### src/rtl/cpu_pkg.sv
// Shared CPU constants and types used by the fetch stage and its FIFO.
package cpu_pkg;

    localparam int          CPU_XLEN     = 32;
    localparam int          CPU_ADDR_W   = 16;
    localparam logic [15:0] CPU_RESET_PC = 16'h0000;
    localparam int          PC_INC       = 4;

    typedef enum logic {
        FETCH_IDLE = 1'b0,
        FETCH_RUN  = 1'b1
    } fetch_state_e;

endpackage

### src/rtl/fetch_stage_if.sv
// Instruction-memory and decode handshake bundle seen by the fetch stage.
interface fetch_stage_if #(
    parameter int XLEN   = 32,
    parameter int ADDR_W = 16
);
    logic              imem_req;
    logic [ADDR_W-1:0] imem_addr;
    logic [XLEN-1:0]   imem_rdata;
    logic              instr_valid;
    logic [XLEN-1:0]   instr;
    logic [ADDR_W-1:0] instr_pc;
    logic              instr_ready;

    modport master (
        output imem_req, imem_addr, instr_valid, instr, instr_pc,
        input  imem_rdata, instr_ready
    );

    modport slave (
        input  imem_req, imem_addr, instr_valid, instr, instr_pc,
        output imem_rdata, instr_ready
    );
endinterface

### src/rtl/fetch_fifo.sv
// Two-entry instruction queue holding {data, pc}; flush empties it in one cycle.
module fetch_fifo #(
    parameter int DATA_W = 32,
    parameter int PC_W   = 16
) (
    input  logic              clk,
    input  logic              rst_n,
    input  logic              flush_i,
    input  logic              push_i,
    input  logic [DATA_W-1:0] push_data_i,
    input  logic [PC_W-1:0]   push_pc_i,
    input  logic              pop_i,
    output logic [1:0]        count_o,
    output logic [DATA_W-1:0] head_data_o,
    output logic [PC_W-1:0]   head_pc_o
);
    localparam int DEPTH = 2;

    logic [DATA_W-1:0] data_q [DEPTH];
    logic [PC_W-1:0]   pc_q   [DEPTH];
    logic              wr_ptr_q, wr_ptr_d;
    logic              rd_ptr_q, rd_ptr_d;
    logic [1:0]        count_q, count_d;
    logic              do_push, do_pop;
    logic [DEPTH-1:0]  wr_en;

    assign do_pop  = pop_i && (count_q != 2'd0);
    assign do_push = push_i && ((count_q != 2'd2) || do_pop);

    generate
        for (genvar gi = 0; gi < DEPTH; gi++) begin : g_wr_en
            assign wr_en[gi] = do_push && !flush_i && (wr_ptr_q == 1'(gi));
        end
    endgenerate

    always_comb begin
        count_d  = count_q + {1'b0, do_push} - {1'b0, do_pop};
        wr_ptr_d = wr_ptr_q ^ do_push;
        rd_ptr_d = rd_ptr_q ^ do_pop;
        if (flush_i) begin
            count_d  = 2'd0;
            wr_ptr_d = 1'b0;
            rd_ptr_d = 1'b0;
        end
    end

    always_ff @(posedge clk) begin
        if (!rst_n) begin
            count_q  <= 2'd0;
            wr_ptr_q <= 1'b0;
            rd_ptr_q <= 1'b0;
        end else begin
            count_q  <= count_d;
            wr_ptr_q <= wr_ptr_d;
            rd_ptr_q <= rd_ptr_d;
        end
    end

    // Storage is cleared on reset so the head reads as zero until the first push.
    always_ff @(posedge clk) begin
        if (!rst_n) begin
            for (int i = 0; i < DEPTH; i++) begin
                data_q[i] <= '0;
                pc_q[i]   <= '0;
            end
        end else begin
            for (int i = 0; i < DEPTH; i++) begin
                if (wr_en[i]) begin
                    data_q[i] <= push_data_i;
                    pc_q[i]   <= push_pc_i;
                end
            end
        end
    end

    assign count_o     = count_q;
    assign head_data_o = data_q[rd_ptr_q];
    assign head_pc_o   = pc_q[rd_ptr_q];

endmodule

### src/rtl/fetch_stage.sv
// Credit-based instruction fetch with 2-entry queue and redirect flush.
// Optional stall counter output enabled by defining FETCH_STALL_CNT_EN.
module fetch_stage
    import cpu_pkg::*;
#(
    parameter int                XLEN     = CPU_XLEN,
    parameter int                ADDR_W   = CPU_ADDR_W,
    parameter logic [ADDR_W-1:0] RESET_PC = ADDR_W'(CPU_RESET_PC)
) (
    input  logic              clk,
    input  logic              rst_n,
    input  logic              prog_start,
    input  logic              redirect_valid,
    input  logic [ADDR_W-1:0] redirect_pc,
`ifdef FETCH_STALL_CNT_EN
    output logic [31:0]       stall_cnt,
`endif
    fetch_stage_if.master     fetch_bus
);
    fetch_state_e      state_q, state_d;
    logic [ADDR_W-1:0] fetch_pc_q, fetch_pc_d;
    logic [ADDR_W-1:0] inflight_pc_q;
    logic              inflight_q;
    logic [1:0]        q_count;
    logic [2:0]        occupancy;
    logic              instr_valid, pop, push, credit, issue;
    logic              unused_redirect_lsb;

    assign unused_redirect_lsb = ^redirect_pc[1:0];

    assign instr_valid = (q_count != 2'd0);
    assign pop         = instr_valid & fetch_bus.instr_ready;
    // Queued + in-flight entries, minus what decode takes this cycle.
    assign occupancy   = 3'(q_count) + 3'(inflight_q) - 3'(pop);
    assign credit      = (occupancy < 3'd2);
    // A response is only meaningful if its request was issued and not cancelled.
    assign push        = inflight_q & ~redirect_valid;

    always_comb begin
        state_d = state_q;
        issue   = 1'b0;
        case (state_q)
            FETCH_IDLE: if (prog_start) state_d = FETCH_RUN;
            FETCH_RUN:  issue = prog_start & credit & ~redirect_valid;
            default:    state_d = FETCH_IDLE;
        endcase
    end

    always_comb begin
        fetch_pc_d = fetch_pc_q;
        if (redirect_valid) begin
            fetch_pc_d = {redirect_pc[ADDR_W-1:2], 2'b00};
        end else if (issue) begin
            fetch_pc_d = fetch_pc_q + ADDR_W'(PC_INC);
        end
    end

    always_ff @(posedge clk) begin
        if (!rst_n) begin
            state_q       <= FETCH_IDLE;
            fetch_pc_q    <= RESET_PC;
            inflight_q    <= 1'b0;
            inflight_pc_q <= '0;
        end else begin
            state_q    <= state_d;
            fetch_pc_q <= fetch_pc_d;
            inflight_q <= issue;
            if (issue) inflight_pc_q <= fetch_pc_q;
        end
    end

    fetch_fifo #(
        .DATA_W (XLEN),
        .PC_W   (ADDR_W)
    ) u_fifo (
        .clk         (clk),
        .rst_n       (rst_n),
        .flush_i     (redirect_valid),
        .push_i      (push),
        .push_data_i (fetch_bus.imem_rdata),
        .push_pc_i   (inflight_pc_q),
        .pop_i       (pop & ~redirect_valid),
        .count_o     (q_count),
        .head_data_o (fetch_bus.instr),
        .head_pc_o   (fetch_bus.instr_pc)
    );

    assign fetch_bus.imem_req    = issue;
    assign fetch_bus.imem_addr   = fetch_pc_q;
    assign fetch_bus.instr_valid = instr_valid;

`ifdef FETCH_STALL_CNT_EN
    logic [31:0] stall_cnt_q;

    always_ff @(posedge clk) begin
        if (!rst_n) begin
            stall_cnt_q <= '0;
        end else if (instr_valid && !fetch_bus.instr_ready && (stall_cnt_q != 32'hFFFF_FFFF)) begin
            stall_cnt_q <= stall_cnt_q + 32'd1;
        end
    end

    assign stall_cnt = stall_cnt_q;
`endif

endmodule

### src/flat_wrapper.sv
// flat-port wrapper written by rule: the top's interface ports become plain ports
module fetch_stage_flat import cpu_pkg::*;
#(
    parameter int                XLEN     = CPU_XLEN,
    parameter int                ADDR_W   = CPU_ADDR_W,
    parameter logic [ADDR_W-1:0] RESET_PC = ADDR_W'(CPU_RESET_PC)
)
  (clk, rst_n, prog_start, redirect_valid, redirect_pc, fetch_bus_imem_req, fetch_bus_imem_addr, fetch_bus_instr_valid, fetch_bus_instr, fetch_bus_instr_pc, fetch_bus_imem_rdata, fetch_bus_instr_ready);
  fetch_stage_if #(.XLEN(XLEN), .ADDR_W(ADDR_W)) fetch_bus_i ();
  input  logic clk;
  input  logic rst_n;
  input  logic prog_start;
  input  logic redirect_valid;
  input  logic [ADDR_W-1:0] redirect_pc;
  output wire logic [$bits(fetch_bus_i.imem_req)-1:0] fetch_bus_imem_req;
  output wire logic [$bits(fetch_bus_i.imem_addr)-1:0] fetch_bus_imem_addr;
  output wire logic [$bits(fetch_bus_i.instr_valid)-1:0] fetch_bus_instr_valid;
  output wire logic [$bits(fetch_bus_i.instr)-1:0] fetch_bus_instr;
  output wire logic [$bits(fetch_bus_i.instr_pc)-1:0] fetch_bus_instr_pc;
  input wire logic [$bits(fetch_bus_i.imem_rdata)-1:0] fetch_bus_imem_rdata;
  input wire logic [$bits(fetch_bus_i.instr_ready)-1:0] fetch_bus_instr_ready;
  assign fetch_bus_imem_req = fetch_bus_i.imem_req;
  assign fetch_bus_imem_addr = fetch_bus_i.imem_addr;
  assign fetch_bus_instr_valid = fetch_bus_i.instr_valid;
  assign fetch_bus_instr = fetch_bus_i.instr;
  assign fetch_bus_instr_pc = fetch_bus_i.instr_pc;
  assign fetch_bus_i.imem_rdata = fetch_bus_imem_rdata;
  assign fetch_bus_i.instr_ready = fetch_bus_instr_ready;
  fetch_stage #(.XLEN(XLEN), .ADDR_W(ADDR_W), .RESET_PC(RESET_PC)) u_core (.clk(clk), .rst_n(rst_n), .prog_start(prog_start), .redirect_valid(redirect_valid), .redirect_pc(redirect_pc), .fetch_bus(fetch_bus_i));
endmodule
### config.mk
export PLATFORM = asap7
export DESIGN_NAME = fetch_stage_flat
export DESIGN_NICKNAME = d
export VERILOG_FILES = /design/src/rtl/cpu_pkg.sv /design/src/rtl/fetch_stage_if.sv /design/src/rtl/fetch_fifo.sv /design/src/rtl/fetch_stage.sv /design/src/flat_wrapper.sv
export SDC_FILE = /design/constraint.sdc
export NUM_CORES = 1
export LEC_CHECK = 0
export ABC_AREA = 1
export BUFFER_PORTS_ARGS = -buffer_cell BUFx2_ASAP7_75t_R
export CAP_MARGIN = 10
export CORE_MARGIN = 1.5
export CORE_UTILIZATION = 55
export CORNER = TC
export DETAILED_ROUTE_END_ITERATION = 6
export PLACE_DENSITY = 0.79
export SYNTH_ARGS = -nofsm -noshare
export SYNTH_HDL_FRONTEND = slang
export SYNTH_SLANG_ARGS = --single-unit
### constraint.sdc
# times in ps, capacitances in fF
create_clock -name clk -period 560 [get_ports clk]
set_input_delay 56 -clock clk [delete_from_list [all_inputs] [get_ports clk]]
set_output_delay 56 -clock clk [all_outputs]
set_load 10 [all_outputs]
==> run_results.csv, run 1 <==
group,metric,value,unit
run_status,status,"completed",
pwr,p_leak,102,nW
yosys,synthTopCellsByArea,"DFFHQNx1 (40%), AND3x1 (9.1%), AO21x2 (9.0%)",
global_routing,grt_pass1_vias,6236,
cells_and_area,area_growth,12.5,%
yosys,yosysMostFrequentCell,"INVx1",
floorplan,fp.dieH,15.9,um
cells_and_area,nFillCells,860,
cells_and_area,final_util,62.8,%
pwr,irDropWorstVdd,1960,uV
yosys,syn_inst,754,
global_routing,track_usage,8.72,%
run,drv_cap,0,
clock_tree,cts_root_buf,"BUFx4",
route,firstDrtPassIters,3,
route,wl,1730,um
placement,place_congestion,0.517,
clock_tree,hold_buffers,7,
clock_tree,cts_buffers,17,
route,post-route-drc-count,0,
critical_path,crit_chain,"BUFx10 -> NOR2x1 -> AO21x1 -> BUFx2",
placement,dp_hpwl,1180,um
sta,fin_crit_sh,79.7,%
sta,final.min_clock_period,446,ps
yosys,syn_area_per_cell,0.121,sq um
cells_and_area,finalNetCount,894,
floorplan,initial_utilization,55.8,%
sta,relSlewSlack,42.3,%
floorplan,rows,47,
clock_tree,clkTransAtPathRegs,14,ps
critical_path,cp.required,504,ps
floorplan,core,163,sq um
yosys,synthesis.area,91.0,sq um
yosys,ys_seq_elements,126,
yosys,synth_ff_type,"DFFHQNx1",
yosys,synth_common_cells,"INVx1 (130), DFFHQNx1 (126), AND3x1 (95)",
critical_path,critPathKind,"reg2out",
route,postRouteAntennaNets,0,
cells_and_area,antenna_cells,0,
yosys,synth.distinct_cells,28,
placement,io_buffers,112,
clock_tree,clk_latency,83,ps
floorplan,die_x,15.9,um
critical_path,critPathCaptureType,"output port",
sta,drv_slew,0,
critical_path,cp-start-kind,"register",
route,wl_per_cell,1.83,um
clock_tree,cts_sinks,126,
sta,clock_skew,5.14,ps
sta,finalHoldViolCount,0,
clock_tree,cts-resized-gates,0,
floorplan,io_pins,119,
global_routing,grt_pass1_wl,2860,um
yosys,async_flop_share,0,%
worst_hold_path,min_path_type,"in2reg",
sta,setup_viol,0,
yosys,synth_top_area_share,40.4,%
critical_path,crit_slowest_cell,"DFFHQNx3",
sta,worst_pin_slew,185,ps
route,via_per_inst,6.64,
sta,fin_tns_setup,0,ps
clock_tree,clockBufferDepth,2,
sta,rsz0062_at_grt,"no",
critical_path,cp_slowest_stage_delay,123,ps
clock_tree,cts_tree,"done",
cells_and_area,drive_above_1_share,31.6,%
clock_tree,htreeDepth,4,
global_routing,overflow,0,
critical_path,critical_path.max_fanout,51,
global_routing,grt_max_degree,57,
clock_tree,postCtsSetupBuffers,0,
placement,dpl.cell_count,909,
yosys,ys_seq_area_share,40.4,%
yosys,yosys_warnings,1,
cells_and_area,fin_cells,948,
pwr,p_per_area,6190,nW/um^2
yosys,yosysTopAreaCell,"DFFHQNx1",
sta,fmax,2240,MHz
route,drt-initial-drc-count,125,
critical_path,arrival,390,ps
floorplan,dieArea,252,sq um
route,vias,6298,
sta,holdWs,8.29,ps
## sequential cells by signal (all words and copies together), names as in the netlist
register and flops:
u_core.fetch_bus.imem_addr 14, u_core.inflight_pc_q 14, u_core.inflight_q 1, u_core.state_q 1, u_core.u_fifo.count_o 2, u_core.u_fifo.data_q 64
u_core.u_fifo.pc_q 28, u_core.u_fifo.rd_ptr_q 1, u_core.u_fifo.wr_ptr_q 1
## per-layer routing
| metal | wire length [um] | track usage [%] | share of wire (%) | vias up |
|---|---|---|---|---|
| M4 | 187 | 3.49 | 11 | 75 |
| M1 | - | - | - | 2565 |
| M7 | 0 | 0 | 0 | - |
| M3 | 819 | 17.2 | 47 | 363 |
| M5 | 77 | 2.96 | 4.4 | 2 |
| M2 | 649 | 19.0 | 37 | 3293 |
| M6 | 0 | 0 | 0 | 0 |
## critical path, delay by kind of cell, from the launching register on
family,cells,cell delay [ps]
AND/OR/NAND/NOR,1,23
flip-flops,1,123
buffers and inverters,2,100
AO/OA/AOI/OAI,1,28
## kinds of logic after synthesis
| group | after synthesis | synth area share, % |
|---|---|---|
| xor+xnor | 5 | 0.881 |
| simple gates | 222 | 21.9 |
| flops | 126 | 40.4 |
| buf+inv | 191 | 13.6 |
| compound gates | 209 | 23.2 |
| other cells | 1 | 0.0480 |
## path summary, 6_finish.rpt
path                             startpoint                          to  slack [ps]  depth (start not counted)
max                  u_core.u_fifo.rd_ptr_q       fetch_bus_instr_pc[3]         114                          4
min                 fetch_bus_imem_rdata[9]  u_core.u_fifo.data_q[0][9]           8                          3
max reg2reg        u_core.u_fifo.count_o[1]    u_core.u_fifo.pc_q[0][8]         208                          7
min reg2reg  u_core.fetch_bus.imem_addr[14]    u_core.inflight_pc_q[14]          54                          1
## layout make-up
type / instances / area (sq um) / share of cell area (%)
multi-input cells: 436 / 41.9 / 40.9
flip-flops and latches: 126 / 36.8 / 35.9
repair buffers: 124 / 9.29 / 9.07
inverters: 132 / 5.85 / 5.71
clock buffers: 27 / 5.34 / 5.21
well taps: 94 / 2.74 / 2.68
clock inverters: 5 / 0.394 / 0.384
tie cells: 4 / 0.175 / 0.171
## report_power, final
part	switching (mW)	internal [mW]	total [mW]
clock network	0.109	0.199	0.308
registers	0.00461	0.273	0.278
logic	0.0322	0.0161	0.0483
## cells in the final DEF (no fill, tap or decap), types with 2 or more instances in the layout
cell	netlist	layout
XOR2x2	5	5
NAND3x1	4	4
NAND2x1	25	25
AOI21x1	42	42
BUFx10	0	23
AO21x1	73	73
BUFx4f	7	2
AO21x2	80	80
AND2x2	18	18
OR2x2	2	2
BUFx2	34	120
INVx3	0	4
DFFHQNx1	126	125
INVx1	130	129
OR3x1	2	2
OAI21x1	8	8
AND3x1	95	95
AOI22x1	2	2
NOR2x1	73	73
TIELOx1	1	4
OA21x2	3	3
INVx2	1	2
BUFx3	7	3
## stage by stage
step	worst slack, ps	area, sq um	total power [mW]
6_report	114	102	0.634
5_1_grt	106	102	0.648
4_1_cts	128	102	0.637
3_5_place_dp	194	96.2	0.333
3_3_place_gp	202	96.2	0.333
2_1_floorplan	301	91.2	0.324
Note: power is estimated with default switching activity, not from simulation.
==> run 2, diff against run 1 <==
--- a/config.mk
+++ b/config.mk
@@ -5,14 +5,14 @@
 export SDC_FILE = /design/constraint.sdc
 export NUM_CORES = 1
 export LEC_CHECK = 0
-export ABC_AREA = 1
+export ABC_AREA = 0
 export BUFFER_PORTS_ARGS = -buffer_cell BUFx2_ASAP7_75t_R
 export CAP_MARGIN = 10
 export CORE_MARGIN = 1.5
-export CORE_UTILIZATION = 55
+export CORE_UTILIZATION = 51
 export CORNER = TC
 export DETAILED_ROUTE_END_ITERATION = 6
-export PLACE_DENSITY = 0.79
+export PLACE_DENSITY = 0.78
 export SYNTH_ARGS = -nofsm -noshare
 export SYNTH_HDL_FRONTEND = slang
 export SYNTH_SLANG_ARGS = --single-unit
==> constraint.sdc (replaced) <==
# times in ps, capacitances in fF
create_clock -name clk -period 400 [get_ports clk]
set_input_delay 40 -clock clk [delete_from_list [all_inputs] [get_ports clk]]
set_output_delay 40 -clock clk [all_outputs]
set_load 10 [all_outputs]
==> run 2 against run 1 <==
Compared with the run above: via count down 3.6%; die area unchanged; core utilization is 0.67 points lower; sequential power up 41%; global-route usage fell by 0.51 points; sequential share of layout area grew 0.39 points; cell count decreased by 7.6%; critical path depth is 1 higher; non-clock buffer count increased by 46; clock skew is 0.33 ps lower; combinational power increased by 65%; critical path type unchanged; largest cell class unchanged.
==> run_results.csv, run 2 <==
group,metric,value,unit
pwr,switching_share,21.9,%
critical_path,rr_endpoint,"u_core.u_fifo.pc_q[1][11]",
critical_path,cp.required,360,ps
clock_tree,clkTransAtPathRegs,14,ps
pwr,combPwrFrac,8.5,%
sta,fmax,2720,MHz
critical_path,arrival,328,ps
clock_tree,htreeDepth,4,
global_routing,track_usage,8.21,%
cells_and_area,final_common_cell,"BUFx2",
yosys,ys_seq_area_share,43.5,%
cells_and_area,largest_registers,"u_core.u_fifo.data_q (64), u_core.u_fifo.pc_q (28)",
yosys,ys_seq_elements,126,
sta,fin_crit_sh,92.0,%
worst_hold_path,hold_end,"u_core.fetch_bus.imem_addr[15]",
pwr,irDropWorstVdd,3610,uV
route,wl_per_cell,1.92,um
cells_and_area,fin_cells,876,
pwr,p_per_area,9300,nW/um^2
sta,drv_slew,0,
clock_tree,cts_root_buf,"BUFx4",
critical_path,cp-start-kind,"register",
yosys,syn_area_per_cell,0.133,sq um
clock_tree,clockBufferDepth,2,
floorplan,die_x,15.9,um
critical_path,critPathCaptureType,"output port",
sta,finalHoldViolCount,0,
floorplan,fp.dieH,15.9,um
critical_path,critPathKind,"reg2out",
floorplan,io_pins,119,
sta,worst_pin_slew,200,ps
pwr,p_seq_share,41.5,%
sta,clock_skew,4.81,ps
cells_and_area,regMostFlops,"u_core.u_fifo.data_q",
cells_and_area,antenna_cells,0,
placement,dp_hpwl,1180,um
yosys,synth_ff_type,"DFFHQNx1",
cells_and_area,finalNetCount,824,
cells_and_area,regArea,36.8,sq um
pwr,p_leak,101,nW
route,wl,1690,um
run_status,status,"completed",
global_routing,grt_pass1_vias,5781,
critical_path,r2r_slack,76,ps
sta,setup_viol,0,
pwr,switchingPower,0.206,mW
critical_path,r2r_cells,5,
global_routing,grt_pass1_wl,2710,um
yosys,yosysTopAreaCell,"DFFHQNx1",
yosys,async_flop_share,0,%
yosys,syn_inst,634,
yosys,synth_top_area_share,43.5,%
floorplan,rows,47,
floorplan,core,163,sq um
cells_and_area,drive_above_1_share,46.3,%
pwr,pwr-share-clk,50.0,%
route,drt-initial-drc-count,185,
pwr,internal-power,0.736,mW
run,drv_cap,0,
route,via_per_inst,6.93,
yosys,synth.distinct_cells,34,
yosys,yosys_warnings,1,
worst_hold_path,min_path_type,"in2reg",
clock_tree,postCtsSetupBuffers,0,
yosys,synthTopCellsByArea,"DFFHQNx1 (44%), NAND2x1 (13%), OA211x2 (11%)",
route,vias,6069,
floorplan,dieArea,252,sq um
yosys,synth_common_cells,"DFFHQNx1 (126), NAND2x1 (126), OA211x2 (81)",
floorplan,initial_utilization,51.8,%
worst_hold_path,hold_depth,3,
sta,relSlewSlack,37.4,%
cells_and_area,nFillCells,781,
placement,place_congestion,0.546,
global_routing,overflow,0,
route,post-route-drc-count,0,
cells_and_area,area_growth,20.0,%
route,firstDrtPassIters,3,
clock_tree,clk_latency,82,ps
critical_path,critical_path.max_fanout,13,
placement,io_buffers,112,
placement,dpl.cell_count,799,
critical_path,reg2reg_from,"u_core.u_fifo.count_o[1]",
sta,fin_tns_setup,0,ps
cells_and_area,multi_input_area,39.2,sq um
global_routing,grt_max_degree,65,
clock_tree,cts_sinks,126,
clock_tree,cts_buffers,17,
yosys,synthesis.area,84.4,sq um
cells_and_area,layout_common_cells,"BUFx2 (159), NAND2x1 (126), DFFHQNx1 (125), OA211x2 (81), INVx1 (73)",
worst_hold_path,hp-start,"redirect_pc[15]",
cells_and_area,largest_reg_flops,64,
sta,rsz0062_at_grt,"no",
sta,final.min_clock_period,368,ps
clock_tree,cts_tree,"done",
route,postRouteAntennaNets,0,
==> run 2: how the worst max path moves through the flow <==
stage          slack (ps)  cells past startpoint                              to                     start
6_report               32                      5              fetch_bus_imem_req         u_core.inflight_q
5_1_grt                20                      5              fetch_bus_imem_req         u_core.inflight_q
4_1_cts                13                      5              fetch_bus_imem_req  u_core.u_fifo.count_o[0]
3_5_place_dp           80                      6     u_core.u_fifo.data_q[1][18]  u_core.u_fifo.count_o[1]
3_3_place_gp           84                      5              fetch_bus_imem_req  u_core.u_fifo.count_o[0]
2_1_floorplan         132                      7  u_core.fetch_bus.imem_addr[12]         u_core.inflight_q
==> run 2: final cells by class <==
class / instances / area share [%]
clock inverters: 3 / 0.259
flip-flops and latches: 126 / 36.3
multi-input cells: 378 / 38.7
repair buffers: 170 / 12.7
inverters: 74 / 3.21
well taps: 94 / 2.71
clock buffers: 27 / 5.94
tie cells: 4 / 0.173
==> run 2: power groups by stage <==
stage	Combinational, mW	Clock (mW)	Sequential, mW
after floorplan	0.0563	0	0.401
after global placement	0.0707	0	0.402
after detailed placement	0.0717	0	0.402
after CTS	0.0798	0.474	0.391
after global routing	0.0829	0.486	0.391
final	0.0797	0.471	0.391
==> run 2: metrics by stage <==
stage | worst slack, ps | hold WS [ps] | utilization [%] | power [mW] | cell area [sq um]
final | 31.9 | 3.30 | 62.1 | 0.942 | 101
after global routing | 19.8 | 1.39 | 62.1 | 0.959 | 101
after CTS | 12.9 | 1.76 | 62.1 | 0.945 | 101
after detailed placement | 79.8 | 52.9 | 56.2 | 0.474 | 91.6
after global placement | 84.2 | 52.3 | 56.2 | 0.473 | 91.6
after floorplan | 132 | 50.7 | - | 0.457 | 84.5
==> run 2: timing repair <==
action	4_1_cts	5_1_grt
endpoints found under the hold margin	78	0
gates resized for setup	1	1
hold buffers	47	0
setup endpoints to repair	1	1
==> run 2: worst max-delay path, cell delays in order (launching register included) <==
cell and delay, ps:
DFFHQNx1 72, OR2x2 35, AO21x2 38, NAND2x1 24, INVx2 26, BUFx2 45
==> run 2: routing by layer <==
metal  track usage (%)  wire (um)  vias up
M7                   0          0        -
M6                   0          0        0
M5                3.04         85        0
M4                2.54        136       86
M3                16.2        819      321
M2                18.3        644     3236
M1                   -          -     2426
==> run 2: logic make-up (layout without fill, tap and decap cells) <==
family	Yosys count	in the layout	share of synthesized area [%]
other cells	1	4	0.0518
buf+inv	129	274	9.95
compound gates	204	204	27.9
flops	126	126	43.5
xor+xnor	3	3	0.570
simple gates	171	171	18.0
==> run 3, diff against run 2 <==
--- a/config.mk
+++ b/config.mk
@@ -5,14 +5,14 @@
 export SDC_FILE = /design/constraint.sdc
 export NUM_CORES = 1
 export LEC_CHECK = 0
-export ABC_AREA = 0
+export ABC_AREA = 1
 export BUFFER_PORTS_ARGS = -buffer_cell BUFx2_ASAP7_75t_R
 export CAP_MARGIN = 10
 export CORE_MARGIN = 1.5
-export CORE_UTILIZATION = 51
+export CORE_UTILIZATION = 52
 export CORNER = TC
 export DETAILED_ROUTE_END_ITERATION = 6
-export PLACE_DENSITY = 0.78
+export PLACE_DENSITY = 0.79
 export SYNTH_ARGS = -nofsm -noshare
 export SYNTH_HDL_FRONTEND = slang
 export SYNTH_SLANG_ARGS = --single-unit
==> run 3 against run 2 <==
Compared with the run above: sequential share of layout area down 1.5 points; worst hold slack gained 0.98 ps; non-clock buffer count increased by 8; die area up 4.7%; cell area up 4.2%; core utilization is 0.29 points lower; critical endpoint unchanged; largest power group is now registers; count of clock-buffer cells in the layout decreased by 4; largest cell class unchanged; clock power down 22%.
==> run_results.csv, run 3 (synthesis results as in run 1) <==
group,metric,value,unit
run_status,status,"completed",
worst_hold_path,hold_end,"u_core.inflight_pc_q[2]",
sta,rsz0062_at_grt,"no",
critical_path,reg2reg_from,"u_core.u_fifo.count_o[1]",
pwr,p_seq_share,46.6,%
floorplan,rows,48,
clock_tree,cts_root_buf,"BUFx4",
sta,fmax,2720,MHz
critical_path,rr_endpoint,"u_core.u_fifo.data_q[1][10]",
clock_tree,cts_buffers,17,
worst_hold_path,min_path_type,"in2reg",
sta,postLayoutSetupSlackWorst,32.7,ps
placement,placed_area,96.8,sq um
run,drv_cap,0,
clock_tree,cts_tree,"done",
worst_hold_path,hp-start,"rst_n",
cells_and_area,nFillCells,926,
critical_path,cp_slowest_stage_delay,78,ps
floorplan,die_x,16.2,um
pwr,irDropWorstVdd,2800,uV
cells_and_area,area_growth,16.0,%
pwr,pwr-share-clk,44.3,%
cells_and_area,finalNetCount,948,
critical_path,r2r_cells,7,
critical_path,crit_chain,"NOR2x1 -> OAI21x1 -> NAND2x1 -> INVx2 -> BUFx2",
pwr,switching_share,25.0,%
route,firstDrtPassIters,4,
placement,place_ws,89.3,ps
route,wl_per_cell,1.70,um
placement,io_buffers,112,
floorplan,fp.dieH,16.2,um
cells_and_area,drive_above_1_share,35.5,%
cells_and_area,regMostFlops,"u_core.u_fifo.data_q",
cells_and_area,largest_registers,"u_core.u_fifo.data_q (64), u_core.u_fifo.pc_q (28)",
clock_tree,postCtsSetupBuffers,0,
sta,final.min_clock_period,367,ps
global_routing,overflow,0,
global_routing,grt_pass1_wl,2760,um
global_routing,grt_max_degree,47,
floorplan,core,171,sq um
route,wl,1710,um
global_routing,track_usage,7.91,%
sta,setup_viol,0,
sta,fin_crit_sh,91.8,%
sta,clock_skew,5.09,ps
cells_and_area,largest_reg_flops,64,
worst_hold_path,hold_depth,3,
clock_tree,cts_sinks,126,
critical_path,r2r_slack,92,ps
global_routing,grt_pass1_vias,6061,
route,via_per_inst,6.36,
cells_and_area,final_common_cell,"BUFx2",
cells_and_area,layout_common_cells,"BUFx2 (168), INVx1 (130), DFFHQNx1 (125), AND3x1 (95), AO21x2 (80)",
sta,relSlewSlack,52.0,%
critical_path,cp-start-kind,"register",
sta,finalHoldViolCount,0,
critical_path,critPathKind,"reg2out",
sta,worst_pin_slew,154,ps
critical_path,critical_path.max_fanout,15,
floorplan,dieArea,263,sq um
route,postRouteAntennaNets,0,
critical_path,cp.required,360,ps
placement,place_congestion,0.537,
critical_path,arrival,327,ps
route,vias,6375,
sta,holdWs,4.27,ps
critical_path,critPathCaptureType,"output port",
pwr,switchingPower,0.209,mW
clock_tree,clockBufferDepth,2,
pwr,p_per_area,7900,nW/um^2
pwr,combPwrFrac,9.1,%
clock_tree,clk_latency,83,ps
pwr,p_leak,105,nW
sta,drv_slew,0,
clock_tree,cts-resized-gates,0,
floorplan,initial_utilization,53.3,%
floorplan,io_pins,119,
clock_tree,htreeDepth,4,
route,post-route-drc-count,0,
sta,fin_tns_setup,0,ps
clock_tree,clkTransAtPathRegs,15,ps
placement,dp_hpwl,1100,um
pwr,internal-power,0.626,mW
cells_and_area,antenna_cells,0,
cells_and_area,final_area,106,sq um
critical_path,crit_slowest_cell,"DFFHQNx1",
cells_and_area,final_util,61.8,%
route,drt-initial-drc-count,124,
## run 3: cell types whose count changed in the layout (fill, tap and decap cells not counted), sizes merged, moves of 28 or more
cell and delta:
OA21 -58, INV +63, OAI22 -28, OA211 -81
NOR2 +65, AO21 +141, AOI21 +39, NAND2 -102
AND3 +84
## run 3: worst max-delay path by stage
stage | from | endpoint | depth (start not counted)
after global placement | redirect_valid | u_core.u_fifo.data_q[1][14] | 7
after global routing | u_core.u_fifo.count_o[0] | fetch_bus_imem_req | 5
after CTS | u_core.u_fifo.count_o[0] | fetch_bus_imem_req | 5
after detailed placement | redirect_valid | u_core.u_fifo.data_q[1][12] | 7
final | u_core.u_fifo.count_o[0] | fetch_bus_imem_req | 5
after floorplan | u_core.u_fifo.count_o[1] | u_core.u_fifo.data_q[0][0] | 7
## run 3: layout make-up
| cell class | count | area, sq um | area share, % |
|---|---|---|---|
| inverters | 132 | 5.83 | 5.52 |
| flip-flops and latches | 126 | 36.8 | 34.8 |
| clock inverters | 8 | 0.671 | 0.635 |
| multi-input cells | 436 | 41.9 | 39.6 |
| clock buffers | 23 | 4.11 | 3.89 |
| repair buffers | 178 | 13.4 | 12.7 |
| tie cells | 4 | 0.175 | 0.166 |
| well taps | 96 | 2.80 | 2.65 |
## run 3: critical path, delay by kind of cell (launching register included)
| kind | cells | cell delay [ps] |
|---|---|---|
| compound gates | 1 | 21 |
| flops | 1 | 78 |
| buf+inv | 2 | 96 |
| simple gates | 2 | 41 |
## run 3: metrics by stage
| stage | total power, mW | cells |
|---|---|---|
| after floorplan | 0.454 | 757 |
| after global placement | 0.466 | 917 |
| after detailed placement | 0.467 | 917 |
| after CTS | 0.837 | 1003 |
| after global routing | 0.852 | 1003 |
| final | 0.834 | 1003 |
## run 3: power by group through the flow
stage | logic, mW | clock network, mW | registers, mW
floorplan | 0.0565 | 0 | 0.397
global placement | 0.0664 | 0 | 0.400
detailed placement | 0.0667 | 0 | 0.400
CTS | 0.0763 | 0.372 | 0.389
global route | 0.0798 | 0.384 | 0.388
finish | 0.0763 | 0.369 | 0.389
## run 3: routing by layer
layer / track usage, % / up-vias / part of all wire [%] / wire (um)
M7: 0 / - / 0 / 0
M6: 0 / 0 / 0 / 0
M5: 2.88 / 0 / 4.0 / 69
M4: 2.92 / 74 / 8.8 / 151
M3: 15.1 / 305 / 46 / 787
M2: 17.7 / 3324 / 41 / 701
M1: - / 2672 / - / -
## run 3: timing repair
| item | 4_1_cts | 5_1_grt |
|---|---|---|
| setup endpoints to repair | 0 | 0 |
| endpoints found under the hold margin | 80 | 0 |
| hold buffers | 55 | 0 |
